<file path="src/rtl/ip_vector_loader.sv">
// Packs (activation, weight) beats into double-buffered WIDTH-lane vectors with bias and tag.
// Latency: vector presented right after its closing beat's edge when the read bank is empty.
// Backpressure: s_ready drops only while the write bank is still full; vec_ready frees a bank.
module ip_vector_loader #(
    parameter int WIDTH = 8,
    parameter int ID_W  = 8
) (
    input  logic                  clk,
    input  logic                  reset,
    input  logic                  s_valid,
    output logic                  s_ready,
    input  logic [31:0]           s_data,
    input  logic [31:0]           s_weight,
    input  logic [31:0]           s_bias,
    input  logic                  s_last,
    output logic [32*WIDTH-1:0]   in_data,
    output logic [32*WIDTH-1:0]   weights,
    output logic [31:0]           bias,
    output logic [ID_W-1:0]       vec_id,
    output logic                  vec_valid,
    input  logic                  vec_ready
);

    localparam int LW = $clog2(WIDTH);

    logic [31:0]     dat_mem  [2][WIDTH];
    logic [31:0]     wgt_mem  [2][WIDTH];
    logic [31:0]     bias_mem [2];
    logic [ID_W-1:0] tag_mem  [2];

    logic [1:0]      full;
    logic            wsel;
    logic            rsel;
    logic [LW-1:0]   lane;
    logic [ID_W-1:0] id_cnt;

    logic accept;
    logic close_vec;
    logic consume;

    assign s_ready   = reset && !full[wsel];
    assign vec_valid = full[rsel];
    assign accept    = s_valid && s_ready;
    assign close_vec = accept && (s_last || (lane == LW'(WIDTH - 1)));
    assign consume   = vec_valid && vec_ready;

    // close and consume never target the same bank: close needs it empty, consume needs it full
    always_ff @(posedge clk or negedge reset) begin
        if (!reset) begin
            full   <= '0;
            wsel   <= 1'b0;
            rsel   <= 1'b0;
            lane   <= '0;
            id_cnt <= '0;
        end else begin
            if (close_vec) begin
                full[wsel] <= 1'b1;
                wsel       <= ~wsel;
                lane       <= '0;
                id_cnt     <= id_cnt + 1'b1;
            end else if (accept) begin
                lane <= lane + 1'b1;
            end
            if (consume) begin
                full[rsel] <= 1'b0;
                rsel       <= ~rsel;
            end
        end
    end

    always_ff @(posedge clk or negedge reset) begin
        if (!reset) begin
            for (int b = 0; b < 2; b++) begin
                for (int i = 0; i < WIDTH; i++) begin
                    dat_mem[b][i] <= '0;
                    wgt_mem[b][i] <= '0;
                end
                bias_mem[b] <= '0;
                tag_mem[b]  <= '0;
            end
        end else if (accept) begin
            // the first beat wipes stale lanes so short vectors read +0.0 beyond their end
            if (lane == '0) begin
                for (int i = 0; i < WIDTH; i++) begin
                    dat_mem[wsel][i] <= (i == 0) ? s_data : 32'h0;
                    wgt_mem[wsel][i] <= (i == 0) ? s_weight : 32'h0;
                end
                bias_mem[wsel] <= s_bias;
            end else begin
                dat_mem[wsel][lane] <= s_data;
                wgt_mem[wsel][lane] <= s_weight;
            end
            if (close_vec) begin
                tag_mem[wsel] <= id_cnt;
            end
        end
    end

    always_comb begin
        in_data = '0;
        weights = '0;
        for (int i = 0; i < WIDTH; i++) begin
            in_data[32*i +: 32] = dat_mem[rsel][i];
            weights[32*i +: 32] = wgt_mem[rsel][i];
        end
        bias   = bias_mem[rsel];
        vec_id = tag_mem[rsel];
    end

endmodule

</file>
<file path="config.mk">
export PLATFORM = ihp-sg13g2
export DESIGN_NAME = ip_vector_loader
export DESIGN_NICKNAME = d
export VERILOG_FILES = /design/src/rtl/ip_vector_loader.sv
export SDC_FILE = /design/constraint.sdc
export NUM_CORES = 1
export LEC_CHECK = 0
export BUFFER_PORTS_ARGS = -buffer_cell sg13g2_buf_2
export CELL_PAD_IN_SITES_DETAIL_PLACEMENT = 1
export CELL_PAD_IN_SITES_GLOBAL_PLACEMENT = 1
export CORE_MARGIN = 20
export CORE_UTILIZATION = 41
export CTS_CLUSTER_SIZE = 4
export DETAILED_ROUTE_END_ITERATION = 8
export GPL_ROUTABILITY_DRIVEN = 0
export HOLD_SLACK_MARGIN = 0.02
export PLACE_DENSITY = 0.86
export SYNTH_ARGS = -nofsm -noshare
export SYNTH_HDL_FRONTEND = slang
export SYNTH_SLANG_ARGS = --single-unit
</file>
<file path="constraint.sdc">
create_clock -name clk -period 1 [get_ports clk]
set_input_delay 0.1 -clock clk [delete_from_list [all_inputs] [get_ports clk]]
set_output_delay 0.1 -clock clk [all_outputs]
set_load 0.03 [all_outputs]
</file>
## Yosys cells after proc, flatten, opt, wreduce, memory -nomap -nowiden

Index checks and enable logic that the tools add are counted.
Widths: inputs -> output; s select.

| storage, ports and cells | value |
|---|---|
| register bits after elaboration | 1119 |
| input port bits | 101 |
| word-level logic and storage cells | 152 |

| cells by class | value |
|---|---|
| add/sub/neg operators | 2 |
| order comparisons | 9 |
| equal/unequal tests | 1 |
| muxes and demuxes | 56 |
| bitwise operators | 29 |
| reductions and logical operators | 14 |

Operators by type and width:

| cell | number |
|---|---|
| $and 512x512->512 | 14 |
| $not 512->512 | 7 |
| $demux 256 s1 | 9 |
| $bwmux 512 | 4 |
| $mux 256 | 8 |
| $mux 512 | 2 |
| $mux 224 | 1 |
| $mux 192 | 1 |
| $mux 32 | 6 |
| $mux 160 | 1 |
| $mux 128 | 1 |
| $demux 32 s3 | 1 |
| $mux 96 | 1 |
| $bwmux 64 | 1 |
| $mux 64 | 1 |
| $demux 32 s1 | 1 |
| $mux 8 | 4 |
| $bwmux 16 | 1 |
| $add 8x1->8 const B | 1 |
| $demux 8 s1 | 1 |
| $logic_and 1x1->1 | 8 |
| $mux 1 | 6 |
| $mux 3 | 2 |
| $ge 2x2->1 const B | 2 |
| other kinds (20) | 27 |

## Depth between registers and ports, before layout

Gate-level depths: netlist of run 1.

| depth | value |
|---|---|
| depth in word-level cells | 14 |
| depth in mapped cells | 10 |
| gate-level depth less buffers | 4 |

## Least setup slack after synthesis of run 1

Ideal clock, no wire load.

| path | value |
|---|---|
| path kind | reg2reg |
| from | reg wsel |
| to | reg dat_mem[246] (netlist name) |
| library setup time | 118 ps |
| data arrival time | 1002 ps |
| setup slack | -119 ps |
| stages on the path, launching flop included | 10 |
| buffers on the path | 5 |
| period minus slack after synthesis | 1119 ps |
| path through | dfrbpq_1 -> nor2b_2 -> buf_8 -> and2_1 -> buf_8 -> nand2_2 -> buf_8 -> buf_16 -> buf_16 -> mux2_1 |

| on the way | value |
|---|---|
| word-level cells in the longest chain between the ends | 14 |

RTL lines:

| element | RTL line | RTL |
|---|---|---|
| start, declared | 32 | `logic wsel;` |
| start signal, assigned | 58 | `wsel <= ~wsel;` |
| $not 1->2 | 85, 90 |  |
| $ge 2x2->1 (not written as such) / $lt 2x1->1 (equally long branches) | 85, 90 |  |
| $logic_and 1x1->1 (not written as such) | 85, 90 |  |
| $mux 256 | 85 | `dat_mem[wsel][i] <= (i == 0) ? s_data : 32'h0;` |
| $demux 256 s1 | 85 |  |
| $bwmux 512 | 85 |  |
| $and 512x512->512 (no line) (7 in series) | -- |  |
| $mux 512 | 83 | `if (lane == '0) begin` |
| end signal, assigned by index | 85 |  |
| end signal, assigned by index | 90 | `dat_mem[wsel][lane] <= s_data;` |
| end, declared | 26 | `logic [31:0] dat_mem [2][WIDTH];` |

Parallel ways exist; a longest one is shown, timed or not. The select of a mux whose other input is x is not followed.
A chain may end at the register's enable or synchronous reset.

## Final worst setup path of run 1

| path | value |
|---|---|
| from | reg rsel |
| to | out weights[254] |

| on the way | value |
|---|---|
| word-level cells in the longest chain between the ends | 4 |

RTL lines:

| element | RTL line | RTL |
|---|---|---|
| start, declared | 33 | `logic rsel;` |
| start signal, assigned | 66 | `rsel <= ~rsel;` |
| $not 1->2 (not written as such) | 104 | `weights[32*i +: 32] = wgt_mem[rsel][i];` |
| $mux 256 (not written as such) | 104 |  |
| $mux 256 (2 in series) | -- |  |
| end, declared | 17 | `output logic [32*WIDTH-1:0] weights,` |

Every way passes these cells. The select of a mux whose other input is x is not followed.

==> results_dict.tcl, run 1 <==
set metrics [dict create \
    drive_gt1_share_pct 28.5 \
    grt_pass1_vias 46700 \
    area_growth_pct 41.4 \
    grt_antenna_before_repair 1 \
    row_count 124 \
    syn_area_um2 92200 \
    reg2reg_slack_ns -0.44 \
    crit_fanout 8 \
    crit_family "buffers and inverters" \
    drc_errors 0 \
    htreeDepth 6 \
    status "finished with violations" \
    die_h_um 514 \
    worstMarginPinSlew_ns 0.322 \
    worst-path-buf-inv 6 \
    leakage_nw 6530 \
    postSynthCellCount 4624 \
    io_pins 655 \
    drtIter0Drc 4766 \
    start_util_pct 41.5 \
    io_buffers 654 \
    yosysSeqAreaShare_pct 59.4 \
    slew-limit-headroom_pct 87.2 \
    worstSetupStartpointType "flip-flop" \
    fin_util_pct 58.7 \
    fp.dieArea_um2 264000 \
    cp_slowest_stage_delay_ns 0.22 \
    hold_class "input port to flip-flop" \
    vdd_drop_max_mv 29.1 \
    syn_nets 4725 \
    ys_warn_count 1 \
    synth_seq_cells 1119 \
    vias 49200 \
    die_x_um 514 \
    drt-metal2-wl_um 182000 \
    hpwlAfterDp_um 196000 \
    wirelength_um 358000 \
    clk_pin_slew_ns 0.02 \
    power_density_nw_per_um2 1780 \
    arrival_ns 1.48 \
    rsz0062_at_grt "true" \
    drv_fanout 1 \
    fmax_mhz 635 \
    taps 0 \
    fp.coreArea_um2 222000 \
    finalSetupViolCount 1806 \
    final_nets 6370 \
    synth_cell_type_count 30 \
    n_antenna_cell 0 \
    grt_max_degree 17 \
    avgRoutedWirePerCell_um 56.7 \
    fillCellCount 12500 \
    cts_buffer_depth 4 \
    timing.final.max_slew_violations 0 \
    grt_use_total_pct 15.5 \
    min_period_over_period_pct 158 \
    cp_slowest_cell "dfrbpq_2" \
    cts_buffers 361 \
    dr.pass1.iters 5 \
    path_cells "buf_16 -> buf_8 -> buf_8 -> buf_16 -> buf_16 -> o21ai_1 -> buf_4" \
    syn_area_per_cell_um2 19.9 \
    ant_nets 0 \
    drt-vias-per-instance 7.80 \
    wl_metal4_um 40000 \
    setup_ws_ns -0.575 \
    cts_tree "built" \
    yosysTopAreaCell "dfrbpq_1" \
    metal3_length_um 135000 \
    drv_cap 0 \
    worstPathRequired_ns 0.90 \
    final_hold_viol_count 0 \
    clk_latency_ns 0.45 \
    violations "fanout limit, setup timing" \
    cp-end-kind "primary output" \
    synth_top_area_share_pct 59.4 \
    grt_pass1_wl_um 456000 \
    crit_top_cell "buf_16" \
    root_buffer "buf_16" \
    clock_sinks 1119 \
    path_class "flip-flop to primary output" \
    finalPower_w 0.232 \
    synthTopCellsByArea "dfrbpq_1 (59%), mux2_1 (14%), o21ai_1 (9.5%)" \
    min_period_ns 1.58 \
    grt-ovfl-total 0 \
    clock_skew_ns 0.0214 \
]
-- repair_timing --
item | in CTS | in global routing
endpoints found under the hold margin | 713 | 0
hold buffers | 98 | 0
setup endpoints to repair | 1670 | 1713
setup buffers | 0 | 56
pin swaps | 6 | 32
resized for setup | 301 | 517
-- per-stage QoR --
| stage | cell area (µm²) | std cells | setup slack [ns] | hold WS (ns) | TNS, ns |
|---|---|---|---|---|---|
| 5_1_grt | 130000 | 6311 | -0.761 | 0.0881 | -685.64 |
| 6_report | 130000 | 6311 | -0.575 | 0.246 | -494.05 |
| 3_5_place_dp | 105000 | 5752 | -0.550 | 0.275 | -673.05 |
| 4_1_cts | 126000 | 6255 | -0.660 | 0.0934 | -556.47 |
| 2_1_floorplan | 92500 | 4624 | -0.0900 | 0.197 | -22.11 |
| 3_3_place_gp | 105000 | 5746 | -0.419 | 0.270 | -633.59 |
-- cells in the mapped netlist --
master,n
nor2b_2,1
buf_4,128
nor3_1,5
and4_1,1
nand2b_1,3
nor3_2,2
xnor2_1,6
nand4_1,7
nor4_1,2
and3_1,3
nor2b_1,1
inv_2,2
xor2_1,5
o21ai_1,966
buf_8,77
buf_16,10
a21oi_1,2
buf_1,105
a21o_1,2
nand2_1,1160
nor2_2,2
nand2_2,2
nor2_1,13
dfrbpq_1,1119
buf_2,87
mux2_1,698
inv_1,198
and2_1,3
nand3_1,13
or2_1,1
-- routing by layer --
layer | global-route usage [%] | vias to the layer above | share of wire [%]
Metal5 | 0 | - | 0.11
Metal4 | 2.23 | 24 | 11
Metal3 | 21.7 | 3835 | 38
Metal2 | 40.0 | 25700 | 51
Metal1 | - | 19700 | -
-- worst paths after layout --
kind,startpoint,to,cells past startpoint
worst min register to register,wgt_mem[189],wgt_mem[189],2
worst max-delay path,rsel,weights[254],7
min in group asynchronous,reset,dat_mem[243],4
worst max register to register,wsel,wgt_mem[72],8
max in group asynchronous,reset,bias_mem[55],7
worst min-delay path,s_bias[15],bias_mem[15],3
-- cells by family after synthesis --
kind of cell	Yosys count	share of synthesized area (%)
mux	698	13.7
flops	1119	59.4
compound gates	970	9.55
buf+inv	607	7.34
xor+xnor	11	0.173
simple gates	1219	9.75
-- sequential cells by signal (all words and copies together) (netlist names) --
register,cells
dat_mem,512
tag_mem,16
id_cnt,8
wsel,1
full,2
bias_mem,64
wgt_mem,512
lane,3
rsel,1
-- area by class of cell --
type	count	area [µm²]	area share [%]
Clock buffer	404	18200	14.0
Inverter	200	1090	0.838
Clock inverter	1	5.44	0.00417
Timing Repair Buffer	1689	25300	19.4
Sequential cell	1119	54800	42.0
Multi-Input combinational cell	2898	30900	23.7
-- report_power, final --
part | switching (W) | total, W | internal [W]
Sequential | 0.00656 | 0.0864 | 0.0798
Clock | 0.0234 | 0.0816 | 0.0582
Combinational | 0.0340 | 0.0639 | 0.0299
Total | 0.0639 | 0.232 | 0.168
-- tightest hold or removal path, stage by stage --
cell and delay [ns]:
dlygate4sd3_1 0.35, buf_2 0.08, mux2_1 0.09
-- cell usage in the layout, fill, tap and decap left out, types with 13 or more instances in the layout --
| cell type | n |
|---|---|
| inv_1 | 199 |
| mux2_2 | 137 |
| nand2_2 | 22 |
| buf_4 | 466 |
| buf_2 | 391 |
| buf_1 | 365 |
| buf_16 | 493 |
| nand2_1 | 1140 |
| mux2_1 | 561 |
| buf_8 | 280 |
| o21ai_1 | 966 |
| dlygate4sd3_1 | 98 |
| nand3_1 | 13 |
| dfrbpq_1 | 1117 |
Power figures use the tool's default switching activity.
==> run 2: changes to the inputs <==
- PLACE_DENSITY: 0.86 -> 0.77
==> results_dict.tcl, run 2 (same netlist as run 1, synthesis figures left out) <==
set metrics [dict create \
    status "finished with violations" \
    violations "fanout limit, setup timing" \
    htreeDepth 6 \
    worstReg2RegEnd "wgt_mem[330]" \
    worstPathRequired_ns 0.90 \
    crit_family "buffers and inverters" \
    finalSetupViolCount 1795 \
    root_buffer "buf_16" \
    power_density_nw_per_um2 1730 \
    reg_top3 "dat_mem x512, wgt_mem x512, bias_mem x64" \
    leakage_nw 6300 \
    cts_buffers 361 \
    area_growth_pct 48.5 \
    crit_fanout 8 \
    mostFrequentLayoutCell "dfrbpq_1" \
    timing.final.max_slew_violations 0 \
    r2r_cells 10 \
    arrival_ns 1.42 \
    drt-vias-per-instance 7.44 \
    dr.pass1.iters 5 \
    grt_pass1_vias 45800 \
    worstMarginPinSlew_ns 0.403 \
    row_count 124 \
    r2r_start "wsel" \
    slew-limit-headroom_pct 83.9 \
    cp-end-kind "primary output" \
    drc_errors 0 \
    start_util_pct 41.5 \
    final_hold_viol_count 0 \
    drv_fanout 1 \
    hpwlAfterDp_um 193000 \
    drv_cap 0 \
    grt_antenna_before_repair 1 \
    grt_pass1_wl_um 443000 \
    hold_start "s_bias[25]" \
    grt_use_total_pct 15.0 \
    final_nets 6469 \
    clk_pin_slew_ns 0.02 \
    cts_buffer_depth 4 \
    path_cells "buf_16 -> buf_16 -> buf_16 -> o21ai_1 -> buf_2" \
    rsz0062_at_grt "true" \
    layout_common_cells "dfrbpq_1 (1,114), nand2_1 (1,083), o21ai_1 (966)" \
    reg2reg_slack_ns -0.45 \
    setup_tns_ns -531.46 \
    die_h_um 514 \
    avgRoutedWirePerCell_um 54.1 \
    vias 47700 \
    taps 0 \
    min_period_ns 1.52 \
    crit_top_cell "buf_16" \
    ant_nets 0 \
    min_delay_path_depth 3 \
    clk_latency_ns 0.45 \
    fp.coreArea_um2 222000 \
    clock_skew_ns 0.0228 \
    worstSetupStartpointType "flip-flop" \
    die_x_um 514 \
    grt_max_degree 17 \
    fp.dieArea_um2 264000 \
    min_period_over_period_pct 152 \
    cp_slowest_stage_delay_ns 0.26 \
    grt-ovfl-total 0 \
    worst-path-buf-inv 4 \
    cp_slowest_cell "o21ai_1" \
    cts_tree "built" \
    io_buffers 654 \
    path_class "flip-flop to primary output" \
    drive_gt1_share_pct 31.5 \
    vdd_drop_max_mv 52.3 \
    wl_metal4_um 28600 \
    clock_sinks 1119 \
    metal3_length_um 134000 \
    setup_ws_ns -0.516 \
    finalPower_w 0.237 \
    wirelength_um 347000 \
    hold_class "input port to flip-flop" \
    drtIter0Drc 4324 \
    drt-metal2-wl_um 184000 \
    io_pins 655 \
    n_antenna_cell 0 \
    min_to "bias_mem[57]" \
    fmax_mhz 660 \
]
[run 2: cell types whose count changed in the layout (fill, tap and decap cells not counted), moves of 57 or more]
cell | previous run | this run
buf_8 | 280 | 369
buf_2 | 391 | 233
buf_16 | 493 | 598
mux2_2 | 137 | 214
nand2_1 | 1140 | 1083
nand2_2 | 22 | 79
mux2_1 | 561 | 484
[run 2: per-layer routing]
metal	GRT usage [%]	vias up	part of all wire, %
Metal2	39.1	24700	53
Metal1	-	19900	-
Metal3	21.3	3004	39
Metal4	1.26	48	8.2
Metal5	0.0267	-	0.17
[run 2: final cells by class]
class,count,area (µm²)
clock buffers,405,18200
clock inverters,1,5.44
fillers,12100,85100
inverters,200,1090
multi-input cells,2898,31300
flip-flops and latches,1119,54800
repair buffers,1788,31500
[run 2: through the flow]
step | cells | hold WS, ns | instance area [µm²] | utilization, % | setup WS (ns)
5_1_grt | 6411 | 0.109 | 137000 | 61.7 | -0.722
3_3_place_gp | 5784 | 0.270 | 105000 | 47.4 | -0.560
3_5_place_dp | 5785 | 0.275 | 105000 | 47.4 | -0.648
6_report | 6411 | 0.235 | 137000 | 61.7 | -0.516
4_1_cts | 6320 | 0.112 | 131000 | 59.1 | -0.594
2_1_floorplan | 4624 | 0.197 | 92500 | - | -0.0900
[run 2: what timing repair did]
item	4_1_cts	5_1_grt
setup endpoints to repair	1725	1781
hold buffers	98	0
hold endpoints to repair	702	0
setup buffers	31	107
pin swaps	49	32
resized for setup	902	554
[run 2: worst max-delay path by stage]
| stage | from | depth (start not counted) | slack [ns] | end |
|---|---|---|---|---|
| finish | rsel | 5 | -0.52 | weights[244] |
| global route | rsel | 6 | -0.72 | in_data[188] |
| CTS | rsel | 6 | -0.59 | weights[229] |
| detailed placement | reset | 8 | -0.65 | wgt_mem[481] |
| global placement | reset | 9 | -0.56 | dat_mem[141] |
| floorplan | wsel | 9 | -0.09 | dat_mem[246] |
[run 2: power by group]
group	internal, W	switching, W	total, W
logic	0.0357	0.0342	0.0700
clock network	0.0582	0.0231	0.0812
registers	0.0798	0.00611	0.0859
[run 2: tightest hold or removal path, stage by stage]
cell and delay, ns:
dlygate4sd3_1 0.35, buf_2 0.08, mux2_1 0.09
